## src/rtl/core_pkg.sv

```systemverilog
// ---------------------------------------------------------------------------
// core_pkg: shared definitions for the core control sequencer.
//   - state_e          : control FSM state encoding
//   - TIMEOUT_DEFAULT  : default watchdog limit in wait cycles
//   - is_active()      : true for states that advance the cycle counter
// ---------------------------------------------------------------------------
package core_pkg;

    localparam int unsigned TIMEOUT_DEFAULT = 1024;

    typedef enum logic [2:0] {
        StIdle   = 3'd0,
        StFetch  = 3'd1,
        StDecode = 3'd2,
        StMem    = 3'd3,
        StExec   = 3'd4,
        StHalt   = 3'd5,
        StErr    = 3'd6
    } state_e;

    function automatic logic is_active(input state_e s);
        return (s == StFetch) || (s == StDecode) || (s == StMem) || (s == StExec);
    endfunction

endpackage

```

## src/rtl/wdt.sv

```systemverilog
// ---------------------------------------------------------------------------
// wdt: wait-cycle watchdog for IFU/LSU handshakes.
// Ports:
//   clk       in  core clock
//   rst_n     in  synchronous active-low reset
//   i_clear   in  force count to zero (asserted while not waiting)
//   i_enable  in  count one waiting cycle without a response
//   o_expire  out count has reached TIMEOUT-1 (combinational)
// ---------------------------------------------------------------------------
module wdt
    import core_pkg::*;
#(
    parameter int unsigned TIMEOUT = TIMEOUT_DEFAULT
) (
    input  logic clk,
    input  logic rst_n,
    input  logic i_clear,
    input  logic i_enable,
    output logic o_expire
);

    localparam int unsigned CntW = (TIMEOUT > 1) ? $clog2(TIMEOUT) : 1;
    localparam logic [CntW-1:0] LastCnt = CntW'(TIMEOUT - 1);

    logic [CntW-1:0] r_cnt;
    logic [CntW-1:0] w_cnt_d;

    assign o_expire = (r_cnt == LastCnt);

    always_comb begin
        w_cnt_d = r_cnt;
        if (i_clear) begin
            w_cnt_d = '0;
        end else if (i_enable && !o_expire) begin
            // Saturate at the limit; the FSM leaves the wait state on expiry anyway.
            w_cnt_d = r_cnt + 1'b1;
        end
    end

    always_ff @(posedge clk) begin
        if (!rst_n) begin
            r_cnt <= '0;
        end else begin
            r_cnt <= w_cnt_d;
        end
    end

endmodule

```

## src/rtl/core_ctrl.sv

```systemverilog
// ---------------------------------------------------------------------------
// core_ctrl: multi-cycle core sequencer FETCH -> DECODE -> [MEM] -> EXEC.
// Ports:
//   clk, rst_n                     clock, synchronous active-low reset
//   ifu_reqValid / ifu_respValid   fetch request / response
//   is_mem, is_halt                decode flags, valid in DECODE
//   lsu_reqValid / lsu_respValid   memory request / response
//   exu_reqValid / exu_respValid   execute-commit strobe / done
//   pc_wen, commit                 PC update and retire pulse (EXEC)
//   halted, fault                  sticky ebreak-retired / watchdog-expired
//   cycle_cnt, instret_cnt         64-bit active-cycle / retired counters
// ---------------------------------------------------------------------------
module core_ctrl
    import core_pkg::*;
#(
    parameter int unsigned TIMEOUT = TIMEOUT_DEFAULT
) (
    input  logic        clk,
    input  logic        rst_n,
    output logic        ifu_reqValid,
    input  logic        ifu_respValid,
    input  logic        is_mem,
    input  logic        is_halt,
    output logic        lsu_reqValid,
    input  logic        lsu_respValid,
    output logic        exu_reqValid,
    input  logic        exu_respValid,
    output logic        pc_wen,
    output logic        commit,
    output logic        halted,
    output logic        fault,
    output logic [63:0] cycle_cnt,
    output logic [63:0] instret_cnt
);

    state_e      r_state;
    state_e      w_state_d;
    logic        r_is_halt;
    logic [63:0] r_cycle_cnt;
    logic [63:0] r_instret_cnt;

    logic w_waiting;
    logic w_resp;
    logic w_expire;
    logic w_commit;

    // Stray responses outside their own wait state are masked here.
    assign w_waiting = (r_state == StFetch) || (r_state == StMem);
    assign w_resp    = ((r_state == StFetch) && ifu_respValid) ||
                       ((r_state == StMem)   && lsu_respValid);

    wdt #(
        .TIMEOUT (TIMEOUT)
    ) u_wdt (
        .clk      (clk),
        .rst_n    (rst_n),
        .i_clear  (!w_waiting),
        .i_enable (w_waiting && !w_resp),
        .o_expire (w_expire)
    );

    always_comb begin
        w_state_d = r_state;
        unique case (r_state)
            StIdle:   w_state_d = StFetch;
            StFetch: begin
                // A response on the expiry cycle takes priority over the fault.
                if (ifu_respValid) begin
                    w_state_d = StDecode;
                end else if (w_expire) begin
                    w_state_d = StErr;
                end
            end
            StDecode: w_state_d = is_mem ? StMem : StExec;
            StMem: begin
                if (lsu_respValid) begin
                    w_state_d = StExec;
                end else if (w_expire) begin
                    w_state_d = StErr;
                end
            end
            StExec: begin
                if (exu_respValid) begin
                    w_state_d = r_is_halt ? StHalt : StFetch;
                end
            end
            StHalt:   w_state_d = StHalt;
            StErr:    w_state_d = StErr;
            default:  w_state_d = StIdle;
        endcase
    end

    always_ff @(posedge clk) begin
        if (!rst_n) begin
            r_state   <= StIdle;
            r_is_halt <= 1'b0;
        end else begin
            r_state <= w_state_d;
            // is_halt is only valid in DECODE; keep it for the EXEC exit decision.
            if (r_state == StDecode) begin
                r_is_halt <= is_halt;
            end
        end
    end

    assign w_commit = (r_state == StExec);

    always_ff @(posedge clk) begin
        if (!rst_n) begin
            r_cycle_cnt   <= '0;
            r_instret_cnt <= '0;
        end else begin
            if (is_active(r_state)) begin
                r_cycle_cnt <= r_cycle_cnt + 64'd1;
            end
            if (w_commit) begin
                r_instret_cnt <= r_instret_cnt + 64'd1;
            end
        end
    end

    // Requests are gated by rst_n so nothing is issued while reset is held.
    assign ifu_reqValid = rst_n && (r_state == StFetch);
    assign lsu_reqValid = rst_n && (r_state == StMem);
    assign exu_reqValid = rst_n && w_commit;
    assign pc_wen       = rst_n && w_commit;
    assign commit       = rst_n && w_commit;
    assign halted       = (r_state == StHalt);
    assign fault        = (r_state == StErr);
    assign cycle_cnt    = r_cycle_cnt;
    assign instret_cnt  = r_instret_cnt;

endmodule

```

## config.mk

```make
export PLATFORM = ihp-sg13g2
export DESIGN_NAME = core_ctrl
export DESIGN_NICKNAME = d
export VERILOG_FILES = /design/src/rtl/core_pkg.sv /design/src/rtl/wdt.sv /design/src/rtl/core_ctrl.sv
export SDC_FILE = /design/constraint.sdc
export NUM_CORES = 1
export LEC_CHECK = 0
export ABC_AREA = 0
export ABC_CLOCK_PERIOD_IN_PS = 2200
export BUFFER_PORTS_ARGS = -buffer_cell sg13g2_buf_2
export CORE_MARGIN = 20
export CORE_UTILIZATION = 35
export DETAILED_ROUTE_END_ITERATION = 16
export HOLD_SLACK_MARGIN = 0.08
export PLACE_DENSITY_LB_ADDON = 0.05
export SLEW_MARGIN = 20
export SYNTH_ARGS = -nofsm -noshare
export SYNTH_HDL_FRONTEND = slang
export SYNTH_HIERARCHICAL = 1
export SYNTH_SLANG_ARGS = --single-unit
```

## constraint.sdc

```tcl
create_clock -name clk -period 2.2 [get_ports clk]
set_clock_uncertainty 0.1 [all_clocks]
set_input_delay 0.44 -clock clk [delete_from_list [all_inputs] [get_ports clk]]
set_output_delay 0.44 -clock clk [all_outputs]
set_load 0.02 [all_outputs]
```

## ihp-sg13g2_excerpts/config.mk

```make
# Some lines of ihp-sg13g2/config.mk
# The design's config.mk overrides what is set with ?=.
export DONT_USE_CELLS += \
sg13g2_lgcp_1 \
sg13g2_sighold \
sg13g2_slgcp_1 \
sg13g2_dfrbp_2
export IO_PLACER_V ?= Metal2
export IO_PLACER_H ?= Metal3
export MIN_ROUTING_LAYER    ?= Metal2
export MAX_ROUTING_LAYER    ?= Metal5
```

## ihp-sg13g2_excerpts/tech.lef

```lef
# Some lines of ihp-sg13g2/lef/sg13g2_tech.lef
LAYER Metal2
  TYPE ROUTING ;
  DIRECTION VERTICAL ;
  PITCH 0.48 ;
  WIDTH 0.20 ;
END Metal2
LAYER Metal3
  TYPE ROUTING ;
  DIRECTION HORIZONTAL ;
  PITCH 0.42 ;
  WIDTH 0.20 ;
END Metal3
LAYER Metal4
  TYPE ROUTING ;
  DIRECTION VERTICAL ;
  PITCH 0.48 ;
  WIDTH 0.20 ;
END Metal4
LAYER Metal5
  TYPE ROUTING ;
  DIRECTION HORIZONTAL ;
  PITCH 0.42 ;
  WIDTH 0.20 ;
END Metal5
# Some lines of ihp-sg13g2/lef/sg13g2_stdcell.lef
SITE CoreSite
  CLASS CORE ;
  SIZE 0.48 BY 3.78 ;
END CoreSite
```

## ihp-sg13g2_excerpts/setRC.tcl

```tcl
# Some lines of ihp-sg13g2/setRC.tcl
# Resistance in kohm and capacitance in pF, per um of wire. Final timing uses extracted values instead.
set_layer_rc -layer Metal2 -resistance 2.53519E-03 -capacitance 1.69121E-04
set_layer_rc -layer Metal3 -resistance 1.54329E-03 -capacitance 1.82832E-04
set_layer_rc -layer Metal4 -resistance 6.31424E-04 -capacitance 1.66454E-04
set_layer_rc -layer Metal5 -resistance 6.84051E-04 -capacitance 8.57431E-05
set_wire_rc -signal -resistance 2.07259E-03 -capacitance 1.73072E-04
set_wire_rc -clock -resistance 2.48603E-03 -capacitance 1.44812E-04
```

## ihp-sg13g2_excerpts/cells.lib

```liberty
/* Excerpt of the cell library that the flow read, with its values unchanged. Cells: for some kinds
   of gate, the type with the most total area after synthesis of run 1. Some cells of the worst
   setup path after synthesis of run 1 are included. Some of that path's arcs have their delay
   table, in full. Other cells, attributes and tables are omitted. */
/* ihp-sg13g2/lib/sg13g2_stdcell_typ_1p20V_25C.lib */
library (sg13g2_stdcell_typ_1p20V_25C) {
  delay_model : table_lookup;
  capacitive_load_unit (1,pf);
  leakage_power_unit : "1pW";
  time_unit : "1ns";
  voltage_unit : "1V";
  nom_temperature : 25;
  nom_voltage : 1.2;
  operating_conditions (sg13g2_stdcell_typ_1p20V_25C) {
    process : 1;
    temperature : 25;
    voltage : 1.2;
  }
  lu_table_template (TIMING_DELAY_7x7ds1) {
    variable_1 : input_net_transition;
    variable_2 : total_output_net_capacitance;
  }
  cell (sg13g2_buf_1) {
    area : 7.2576;
    pin (X) {
      direction : "output";
      function : "A";
      max_capacitance : 0.3;
      timing () {
        related_pin : "A";
        timing_sense : positive_unate;
        timing_type : combinational;
        cell_fall (TIMING_DELAY_7x7ds1) {
          index_1 ("0.0186, 0.0966, 0.174, 0.3294, 0.6408, 1.263, 2.5074");
          index_2 ("0.001, 0.0234, 0.039, 0.0648, 0.108, 0.18, 0.3");
          values ( \
            "0.0526983, 0.107891, 0.142774, 0.200168, 0.296146, 0.455843, 0.722237", \
            "0.0854813, 0.142136, 0.177085, 0.234525, 0.330515, 0.491617, 0.756459", \
            "0.105421, 0.163464, 0.198522, 0.256115, 0.352066, 0.511884, 0.778005", \
            "0.132725, 0.194589, 0.229552, 0.287209, 0.383192, 0.54323, 0.809102", \
            "0.16867, 0.237272, 0.27227, 0.32979, 0.425438, 0.585066, 0.851331", \
            "0.212305, 0.292907, 0.329177, 0.387075, 0.482603, 0.641712, 0.908017", \
            "0.262584, 0.362418, 0.402889, 0.463657, 0.559591, 0.719389, 0.985341" \
          );
        }
      }
    }
    pin (A) {
      direction : "input";
      capacitance : 0.00226339;
    }
  }
  cell (sg13g2_dfrbpq_1) {
    area : 48.9888;
    cell_leakage_power : 510.516;
    pin (Q) {
      direction : "output";
      function : "IQ";
      max_capacitance : 0.3;
    }
    pin (CLK) {
      direction : "input";
      capacitance : 0.00276968;
    }
    pin (D) {
      direction : "input";
      capacitance : 0.00141962;
    }
    pin (RESET_B) {
      direction : "input";
      capacitance : 0.00508666;
    }
    ff (IQ,IQN) {
      clear : "RESET_B'";
      clocked_on : "CLK";
      next_state : "D";
    }
  }
  cell (sg13g2_inv_1) {
    area : 5.4432;
    pin (Y) {
      direction : "output";
      function : "!(A)";
      max_capacitance : 0.3;
      timing () {
        related_pin : "A";
        timing_sense : negative_unate;
        timing_type : combinational;
        cell_fall (TIMING_DELAY_7x7ds1) {
          index_1 ("0.0186, 0.0966, 0.174, 0.3294, 0.6408, 1.263, 2.5074");
          index_2 ("0.001, 0.0234, 0.039, 0.0648, 0.108, 0.18, 0.3");
          values ( \
            "0.0198838, 0.0721482, 0.106608, 0.163526, 0.258838, 0.417664, 0.68239", \
            "0.0396842, 0.11785, 0.155482, 0.21366, 0.309006, 0.467732, 0.732414", \
            "0.0504068, 0.151895, 0.196172, 0.259858, 0.357974, 0.517016, 0.781368", \
            "0.0639681, 0.20284, 0.259958, 0.33725, 0.447722, 0.613551, 0.87889", \
            "0.0825663, 0.278092, 0.355484, 0.457674, 0.59548, 0.788178, 1.07181", \
            "0.10692, 0.382434, 0.493138, 0.633677, 0.820791, 1.06594, 1.40599", \
            "0.138582, 0.518518, 0.678865, 0.883179, 1.1421, 1.4823, 1.92415" \
          );
        }
      }
    }
    pin (A) {
      direction : "input";
      capacitance : 0.00286745;
    }
  }
  cell (sg13g2_nand4_1) {
    area : 10.8864;
    cell_leakage_power : 91.5718;
    pin (Y) {
      direction : "output";
      function : "!(A*B*C*D)";
      max_capacitance : 0.3;
    }
    pin (A) {
      direction : "input";
      capacitance : 0.00287103;
    }
    pin (B) {
      direction : "input";
      capacitance : 0.00301034;
    }
    pin (C) {
      direction : "input";
      capacitance : 0.00302907;
    }
    pin (D) {
      direction : "input";
      capacitance : 0.00299934;
    }
  }
  cell (sg13g2_nor2_1) {
    area : 7.2576;
    cell_leakage_power : 82.9235;
    pin (Y) {
      direction : "output";
      function : "!(A+B)";
      max_capacitance : 0.3;
      timing () {
        related_pin : "A";
        timing_sense : negative_unate;
        timing_type : combinational;
        cell_rise (TIMING_DELAY_7x7ds1) {
          index_1 ("0.0186, 0.0966, 0.174, 0.3294, 0.6408, 1.263, 2.5074");
          index_2 ("0.001, 0.0234, 0.039, 0.0648, 0.108, 0.18, 0.3");
          values ( \
            "0.0419479, 0.172917, 0.262696, 0.410879, 0.65908, 1.07259, 1.76256", \
            "0.0656106, 0.20404, 0.294121, 0.442904, 0.691418, 1.10509, 1.79543", \
            "0.078468, 0.231196, 0.322426, 0.471306, 0.720053, 1.13415, 1.82326", \
            "0.0942048, 0.278964, 0.376611, 0.528871, 0.778382, 1.19248, 1.88214", \
            "0.113173, 0.354733, 0.468592, 0.635964, 0.89528, 1.31255, 2.0027", \
            "0.138483, 0.462657, 0.607311, 0.806095, 1.09842, 1.54006, 2.23976", \
            "0.171975, 0.607649, 0.801928, 1.06065, 1.41535, 1.92632, 2.68189" \
          );
        }
      }
    }
    pin (A) {
      direction : "input";
      capacitance : 0.00304068;
    }
    pin (B) {
      direction : "input";
      capacitance : 0.00291906;
    }
  }
}
```

# The excerpt's cells in the synthesized netlist of run 1
# synth_cells_by_type
cell	count	total_area_um2
dfrbpq_1	142	6956.4
nor2_1	99	718.5
nand4_1	62	675.0
buf_1	41	297.6
inv_1	40	217.7
other types (29)	509	5762.5
all cells	893	14627.7

# Cell delays on the worst setup path before layout of run 1
# OpenSTA, ideal clock, no wires.
# synth_path_start
path_kind	input-to-output
input_arrival_ns	0.4400
# synth_arcs
cell	arc	edge_in_out	in_slew_ns	load_pF	arc_delay_ns	out_arrival_ns
buf_1	A->X	rise->rise	0.0000	0.0124	0.0750	0.5150
inv_1	A->Y	rise->fall	0.0595	0.0165	0.0758	0.5908
buf_1	A->X	fall->fall	0.0625	0.0259	0.1328	0.7236
buf_1	A->X	fall->fall	0.0876	0.0307	0.1545	0.8781
nor2_1	A->Y	fall->rise	0.1020	0.0246	0.2128	1.0908
buf_1	A->X	rise->rise	0.2183	0.0200	0.1696	1.2604
# synth_path_end
arrival_time_ns	1.2604
t_required_ns	1.6600
slack_ns	0.3996

==> results of run 1 <==
flip-flops by register name (all words and copies together) (netlist names):
signal       cells
r_is_halt        1
r_state          3
instret_cnt     64
u_wdt/r_cnt     10
cycle_cnt       64
Yosys cell counts (17+ instances only):
library cell  instances  area, um2
dfrbpq_1            142       6960
nor2_1               99        719
a21oi_1              62        562
nand4_1              62        675
o21ai_1              56        508
and2_1               48        435
nand3_1              44        399
nand2_1              42        305
buf_1                41        298
inv_1                40        218
or3_1                37        470
mux2_1               30        544
xor2_1               26        377
xnor2_1              25        363
nor3_1               19        172
buf_2                17        154
nor4_2               17        370
layout by cell type, fill, tap and decap left out, types with 19 or more instances in the layout:
| master | synthesis | final |
|---|---|---|
| xor2_1 | 26 | 26 |
| mux2_1 | 30 | 30 |
| nand4_1 | 62 | 62 |
| buf_8 | 2 | 33 |
| xnor2_1 | 25 | 25 |
| dfrbpq_1 | 142 | 142 |
| a21oi_1 | 62 | 62 |
| buf_2 | 17 | 145 |
| and2_1 | 48 | 48 |
| buf_1 | 41 | 61 |
| nand3_1 | 44 | 44 |
| o21ai_1 | 56 | 56 |
| nor3_1 | 19 | 19 |
| tiehi | 2 | 142 |
| nand2_1 | 42 | 42 |
| inv_1 | 40 | 54 |
| nor2_1 | 99 | 99 |
| or3_1 | 37 | 37 |
report_power, final:
group          total (W)  internal [W]  switching, W
Combinational   0.000152     0.0000424      0.000110
Sequential       0.00353       0.00352     0.0000132
Clock            0.00315       0.00217      0.000979
metal layers:
| layer | vias up | track usage, % | share of wire (%) |
|---|---|---|---|
| Metal1 | 3777 | - | - |
| Metal2 | 3082 | 16.8 | 52 |
| Metal3 | 65 | 11.9 | 47 |
| Metal4 | 0 | 0 | 1.0 |
| Metal5 | - | 0 | 0 |
metrics by stage:
step	power [W]	util, %	hold WS, ns	setup slack, ns	instances
global route	0.00706	44.9	0.147	0.0552	1234
finish	0.00684	44.9	0.156	0.231	1234
detailed placement	0.00371	41.1	0.198	0.235	1171
CTS	0.00691	44.9	0.137	0.239	1234
global placement	0.00371	41.1	0.194	0.237	1171
floorplan	0.00366	-	0.178	0.400	1033
worst min-delay path: cells and delay by family:
kind	cells	cell delay (ns)
buffers and inverters	1	0.06
AO/OA/AOI/OAI	1	0.05
AND/OR/NAND/NOR	1	0.04
layout make-up:
type	count	share of cell area (%)
timing repair buffer	206	9.57
clock inverter	14	0.415
clock buffer	49	8.19
multi-input combinational	641	37.2
sequential	142	37.9
inverter	40	1.19
tie	142	5.61
cells by family after synthesis:
logic type                after synthesis  share of synthesized area (%)
buffers and inverters                 108                           5.69
and+or+nand+nor                       437                           30.1
other                                   2                         0.0992
muxes                                  30                           3.72
xor gates and xnor gates               51                           5.06
AOI/OAI and AO/OA                     123                           7.75
DFF                                   142                           47.6
path summary, 6_finish.rpt:
check,start,to,slack (ns),depth (start not counted)
min reg2reg,r_is_halt,r_is_halt,0.20,2
max reg2reg,cycle_cnt[14],cycle_cnt[59],0.23,6
min,is_halt,r_is_halt,0.16,3
max,cycle_cnt[14],cycle_cnt[59],0.23,6
==> out/results.tsv, run 1 <==
metric	value	unit
cts_buffers	49	
finalCriticalPeriod	1.97	ns
grt_pass1_wl	48300	um
clkLatencyLatePin	0.37	ns
wl_metal3	14700	um
min_period_over_period	89.5	%
nFillCells	2521	
clk_pin_slew_worst_paths	0.03	ns
grt_max_degree	17	
slew_headroom	84.5	%
gp_congestion	0.534	
cp_top_family	simple AND/OR/NAND/NOR gates	
drv_fanout	1	
die_x	244	um
dp_hpwl	24000	um
dieArea	59700	um2
track_usage	7.04	%
die_h	244	um
ys_ff_latch	142	
path_class	register to register	
worstPathCellList	nand4_1, nor4_2, nand4_1, buf_1, nor4_2, mux2_1	
pin_count	142	
synth_warnings	4	
slew_viol_final	0	
first_pass_iters	4	
gr-total-overflow	0	
crit_slowest_cell	nor4_2	
root_buffer	buf_8	
htreeDepth	5	
violations	fanout limit	
antenna_found_initial	0	
end_kind	register	
row_count	53	
area_delta_synth_final	25.6	%
finalSetupTns	0	ns
portBuffers	141	
p_leak	1480	nW
worst-path-buf-inv	1	
netlist_area	14600	um2
metal2_length	16500	um
ys.flop_type	dfrbpq_1	
post_synth.cell_area_avg	16.4	um2
postCtsSetupBuffers	0	
tap_cells	0	
placed_area	16800	um2
hold_buffers	0	
tightestPinTransition	0.390	ns
ant_nets	0	
initial_core_util	35.8	%
final_nets	1229	
hold_viol	0	
clkSinkCount	142	
setup-violations-final	0	
drc	0	
cts_tree	built	
max_cap_viol_count	0	
cp.arrival	2.12	ns
critPathLaunchType	register	
final_cell_area	18400	um2
hp-class	input port to register	
fmax	0.508	GHz
rsz0062_at_grt	false	
viasPerCell	5.61	
synthCells	893	
wirelength	31400	um
post_drt_wl_per_cell	25.5	um
clockBufferDepth	3	
grt_pass1_vias	7123	
synth_cell_types	34	
dr_wl_metal4	315	um
ys_seq_area_share	47.6	%
regArea	6960	um2
vias	6924	
drive_gt1_share	17.7	%
power_density	372	nW/um2
slowest_delay	0.34	ns
critPathMaxFanout	8	
diodes	0	
critPathRequiredTime	2.35	ns
multi_input_area	6820	um2
cts_resized	0	
worst_ir_drop_vdd	11.6	mV
drt_iter0_markers	225	
core	40900	um2
status	finished, violations left	
Power figures use the tool's default switching activity.
==> run 2: changes to the inputs <==
--- a/config.mk
+++ b/config.mk
@@ -12,7 +12,7 @@
 export CORE_UTILIZATION = 35
 export DETAILED_ROUTE_END_ITERATION = 16
 export HOLD_SLACK_MARGIN = 0.08
-export PLACE_DENSITY_LB_ADDON = 0.05
+export PLACE_DENSITY = 0.62
 export SLEW_MARGIN = 20
 export SYNTH_ARGS = -nofsm -noshare
 export SYNTH_HDL_FRONTEND = slang
==> run 2 against run 1 <==
The flow still finishes with violations (fanout limit). Clock power barely moved. Critical path depth did not move. Clock-buffer cell count unchanged. Largest power group unchanged.
==> out/results.tsv, run 2 (synthesized netlist as in run 1, its figures left out) <==
metric	value	unit	change
status	finished, violations left		
violations	fanout limit		
diodes	0		unchanged
clockBufferDepth	3		unchanged
finalSetupTns	0	ns	unchanged
area_delta_synth_final	25.4	%	
drv_fanout	1		unchanged
tightestPinTransition	0.463	ns	+0.0730 ns
cp.arrival	2.10	ns	-0.02 ns
final_nets	1225		-0.33%
tap_cells	0		unchanged
htreeDepth	5		unchanged
clkLatencyLatePin	0.37	ns	about the same
pin_count	142		unchanged
critPathMaxFanout	8		unchanged
fmax	0.511	GHz	+0.63%
slew_headroom	81.6	%	-2.9 points
core	40900	um2	unchanged
hold_buffers	0		unchanged
timing.hold.ws	0.164	ns	+0.00779 ns
viasPerCell	5.60		-0.17%
antenna_found_initial	0		unchanged
postCtsSetupBuffers	0		unchanged
grt_max_degree	17		unchanged
worstRegToRegCells	6		unchanged
gr-total-overflow	0		unchanged
fin_util	44.9	%	-0.076 points
drc	0		unchanged
cts_buffers	49		unchanged
path_class	register to register		
hold_viol	0		unchanged
first_pass_iters	4		unchanged
crit_slowest_cell	nand4_1		
critPathLaunchType	register		
gp_congestion	0.501		-6.2%
track_usage	6.65	%	-0.40 points
drive_gt1_share	17.7	%	-0.024 points
clk_pin_slew_worst_paths	0.03	ns	about the same
root_buffer	buf_8		
cp_top_family	simple AND/OR/NAND/NOR gates		
final_cell_mix	144 x buf_2, 142 x dfrbpq_1, 142 x tiehi		
clkSinkCount	142		unchanged
layout_commonest_cell	buf_2		
rsz0062_at_grt	false		
worst_ir_drop_vdd	6.76	mV	-41%
cts_tree	built		
ant_nets	0		unchanged
grt_pass1_wl	46200	um	-4.4%
cts_resized	0		unchanged
dp_slack	0.249	ns	+0.0141 ns
worst-path-buf-inv	1		unchanged
dp_hpwl	23400	um	-2.4%
grt_pass1_vias	6960		-2.3%
finalCriticalPeriod	1.96	ns	-0.0123 ns
portBuffers	141		unchanged
crit_cells	6		unchanged
setup-violations-final	0		unchanged
hp-class	input port to register		
critPathRequiredTime	2.34	ns	about the same
slowest_delay	0.33	ns	about the same
power_density	372	nW/um2	-0.16%
die_x	244	um	unchanged
slew_viol_final	0		unchanged
min_period_over_period	88.9	%	-0.56 points
nFillCells	2479		-1.7%
row_count	53		unchanged
vias	6890		-0.49%
post_drt_wl_per_cell	24.6	um	-3.4%
fin_ws	0.243	ns	+0.0123 ns
p_leak	1490	nW	+0.65%
end_kind	register		
drt_iter0_markers	279		+24%
worstPathCellList	nand4_1, nor4_2, nand4_1, buf_1, nor4_2, mux2_1		
max_cap_viol_count	0		unchanged
dieArea	59700	um2	unchanged
min_path_cells	3		unchanged
die_h	244	um	unchanged
wirelength	30300	um	-3.7%
initial_core_util	35.8	%	unchanged
design_power_total	0.00681	W	-0.33%
==> run 2: cell count changes in the layout (fill, tap and decap cells not counted) <==
cell / change
buf_2: -1
buf_1: -3
==> run 2: layout make-up <==
type                       count  area (um2)  area share, %
sequential                   142        6960           37.9
inverter                      40         218           1.19
multi-input combinational    641        6820           37.2
clock buffer                  49        1500           8.20
clock inverter                14        76.2          0.416
tie                          142        1030           5.62
timing repair buffer         202        1730           9.42
==> run 2: routing by layer <==
metal | wire, um | track usage [%]
Metal5 | 0 | 0
Metal2 | 16800 | 16.6
Metal3 | 13200 | 10.6
Metal4 | 275 | 0
==> run 2: tightest hold or removal path, stage by stage <==
cell and delay, ns:
buf_2 0.06, nand3_1 0.04, a21oi_1 0.05
==> run 2: path summary, 6_finish.rpt <==
| check | start | to | slack (ns) |
|---|---|---|---|
| worst max-delay path | cycle_cnt[12] | cycle_cnt[62] | 0.24 |
| worst max register to register | cycle_cnt[12] | cycle_cnt[62] | 0.24 |
| worst min-delay path | is_halt | r_is_halt | 0.16 |
| worst min register to register | r_is_halt | r_is_halt | 0.21 |
==> run 2: metrics by stage <==
step | std cells | area [um2]
finish | 1230 | 18300
global route | 1230 | 18300
CTS | 1230 | 18300
detailed placement | 1167 | 16800
global placement | 1167 | 16800
floorplan | 1033 | 15600
==> run 2: where the power goes <==
part	total (W)	switching, W	internal, W
clock	0.00313	0.000958	0.00217
sequential	0.00353	0.0000129	0.00352
combinational	0.000151	0.000109	0.0000419
==> run 3: changes to the inputs <==
--- a/config.mk
+++ b/config.mk
@@ -12,6 +12,7 @@
 export CORE_UTILIZATION = 35
 export DETAILED_ROUTE_END_ITERATION = 16
 export HOLD_SLACK_MARGIN = 0.08
+export MAX_ROUTING_LAYER = Metal4
 export PLACE_DENSITY = 0.62
 export SLEW_MARGIN = 20
 export SYNTH_ARGS = -nofsm -noshare
==> run 3 against run 2 <==
The flow still finishes with violations (fanout limit). Register-to-register slack about the same. Critical path depth is 1 lower. Core utilization did not move. Die area unchanged. Setup slack improved by 0.0034 ns. Routed wire length hardly changed. Design area is the same. Sequential power about the same. Critical path type unchanged. Clock-buffer cell count unchanged. Largest cell class unchanged. Highest routed layer unchanged. Sequential cell count did not move.
==> out/results.tsv, run 3 (synthesized netlist as in run 1, its figures left out) <==
metric	value	unit	change
first_pass_iters	4		unchanged
drv_fanout	1		unchanged
min_period_over_period	88.8	%	-0.15 points
grt_pass1_vias	7008		+0.69%
drt_iter0_markers	244		-13%
area_delta_synth_final	25.4	%	unchanged
drc	0		unchanged
placed_area	16800	um2	unchanged
critPathLaunchType	register		
initial_core_util	35.8	%	unchanged
cts_buffers	49		unchanged
finalCriticalPeriod	1.95	ns	-0.00338 ns
r2r-end	cycle_cnt[51]		
clk_pin_slew_worst_paths	0.02	ns	about the same
hold_viol	0		unchanged
hp-class	input port to register		
hold_buffers	0		unchanged
slew_headroom	81.5	%	about the same
end_kind	register		
drive_gt1_share	17.7	%	unchanged
clkPwrFrac	46.0	%	about the same
worstRegToRegCells	5		-1
final_nets	1225		unchanged
antenna_found_initial	0		unchanged
portBuffers	141		unchanged
row_count	53		unchanged
critPathRequiredTime	2.35	ns	about the same
p_leak	1490	nW	unchanged
postCtsSetupBuffers	0		unchanged
final_cell_area	18300	um2	unchanged
finalSetupTns	0	ns	unchanged
cts_tree	built		
clkSinkCount	142		unchanged
tap_cells	0		unchanged
worstPathCellList	nand4_1, nor4_2, nand3_1, nor4_1, mux2_1		
htreeDepth	5		unchanged
worst_ir_drop_vdd	6.71	mV	-0.77%
post_drt_wl_per_cell	24.6	um	about the same
slew_viol_final	0		unchanged
fmax	0.512	GHz	+0.17%
root_buffer	buf_8		
grt_max_degree	17		unchanged
r2r-start	cycle_cnt[10]		
clockBufferDepth	3		unchanged
setup-violations-final	0		unchanged
die_x	244	um	unchanged
status	finished, violations left		
ff2ff_setup_slack	0.25	ns	about the same
p_comb_share	2.2	%	about the same
viasPerCell	5.60		about the same
gp_congestion	0.618		+24%
layout_commonest_cell	buf_2		
min_path_cells	3		unchanged
power_frac_seq	51.8	%	about the same
violations	fanout limit		
wl_metal3	13300	um	+0.72%
pin_count	142		unchanged
diodes	0		unchanged
design_power_total	0.00681	W	about the same
rsz0062_at_grt	false		
path_class	register to register		
core	40900	um2	unchanged
fin_util	44.9	%	unchanged
power_density	371	nW/um2	about the same
max_cap_viol_count	0		unchanged
dieArea	59700	um2	unchanged
tightestPinTransition	0.464	ns	+0.00170 ns
clkLatencyLatePin	0.37	ns	about the same
dp_hpwl	23400	um	unchanged
p_sw_share	15.8	%	-0.034 points
cp_top_family	simple AND/OR/NAND/NOR gates		
cts_resized	0		unchanged
min_to	r_is_halt		
worst-path-buf-inv	0		-1
wirelength	30300	um	about the same
metal2_length	16900	um	+0.49%
gr-total-overflow	0		unchanged
slowest_delay	0.39	ns	+0.06 ns
p_switching	0.00108	W	-0.25%
crit_slowest_cell	nand3_1		
cp.arrival	2.10	ns	about the same
die_h	244	um	unchanged
ant_nets	0		unchanged
intPower	0.00573	W	about the same
critPathMaxFanout	8		unchanged
worstHoldStart	is_halt		
dr_wl_metal4	118	um	-57%
grt_pass1_wl	46200	um	about the same
final_cell_mix	144 x buf_2, 142 x dfrbpq_1, 142 x tiehi		
track_usage	9.19	%	+2.5 points
vias	6893		+0.044%
==> run 3: cell counts in the layout (fill, tap and decap cells not counted) <==
No cell type changed its count.
==> run 3: power groups by stage <==
stage / Clock, W / Combinational [W] / Sequential (W)
detailed placement: 0 / 0.000149 / 0.00356
global route: 0.00333 / 0.000172 / 0.00353
floorplan: 0 / 0.000106 / 0.00356
finish: 0.00313 / 0.000151 / 0.00353
global placement: 0 / 0.000148 / 0.00356
CTS: 0.00319 / 0.000150 / 0.00353
==> run 3: layer usage <==
metal   GRT usage (%)  share of wire (%)  vias to the layer above
Metal5              -                  0                        -
Metal4              0               0.39                        0
Metal3           10.7                 44                       38
Metal2           16.5                 56                     3093
Metal1              -                  -                     3762
==> run 3: final cells by class <==
type,instances,area [um2]
Inverter,40,218
Tie cell,142,1030
Clock inverter,14,76.2
Multi-Input combinational cell,641,6820
Fill cell,2479,22500
Clock buffer,49,1500
Sequential cell,142,6960
Timing Repair Buffer,202,1730
==> run 3: worst max path at each step <==
| stage | startpoint | to | slack [ns] | cells past startpoint |
|---|---|---|---|---|
| after global routing | cycle_cnt[14] | cycle_cnt[62] | 0.11 | 6 |
| after floorplan | rst_n | exu_reqValid | 0.40 | 6 |
| after global placement | cycle_cnt[14] | cycle_cnt[59] | 0.30 | 6 |
| after detailed placement | cycle_cnt[14] | cycle_cnt[62] | 0.25 | 6 |
| after CTS | r_state[1] | commit | 0.21 | 5 |
| final | cycle_cnt[10] | cycle_cnt[51] | 0.25 | 5 |
==> run 3: worst reg2reg max path: stages, from the launching register on <==
cell and delay (ns):
dfrbpq_1 0.22, nand4_1 0.32, nor4_2 0.32, nand3_1 0.40, nor4_1 0.27, mux2_1 0.21
==> run 3: metrics by stage <==
stage / std cells / hold slack, ns / setup WS (ns)
global placement: 1167 / 0.200 / 0.296
floorplan: 1033 / 0.178 / 0.400
finish: 1230 / 0.166 / 0.247
detailed placement: 1167 / 0.199 / 0.249
CTS: 1230 / 0.144 / 0.213
global route: 1230 / 0.161 / 0.113
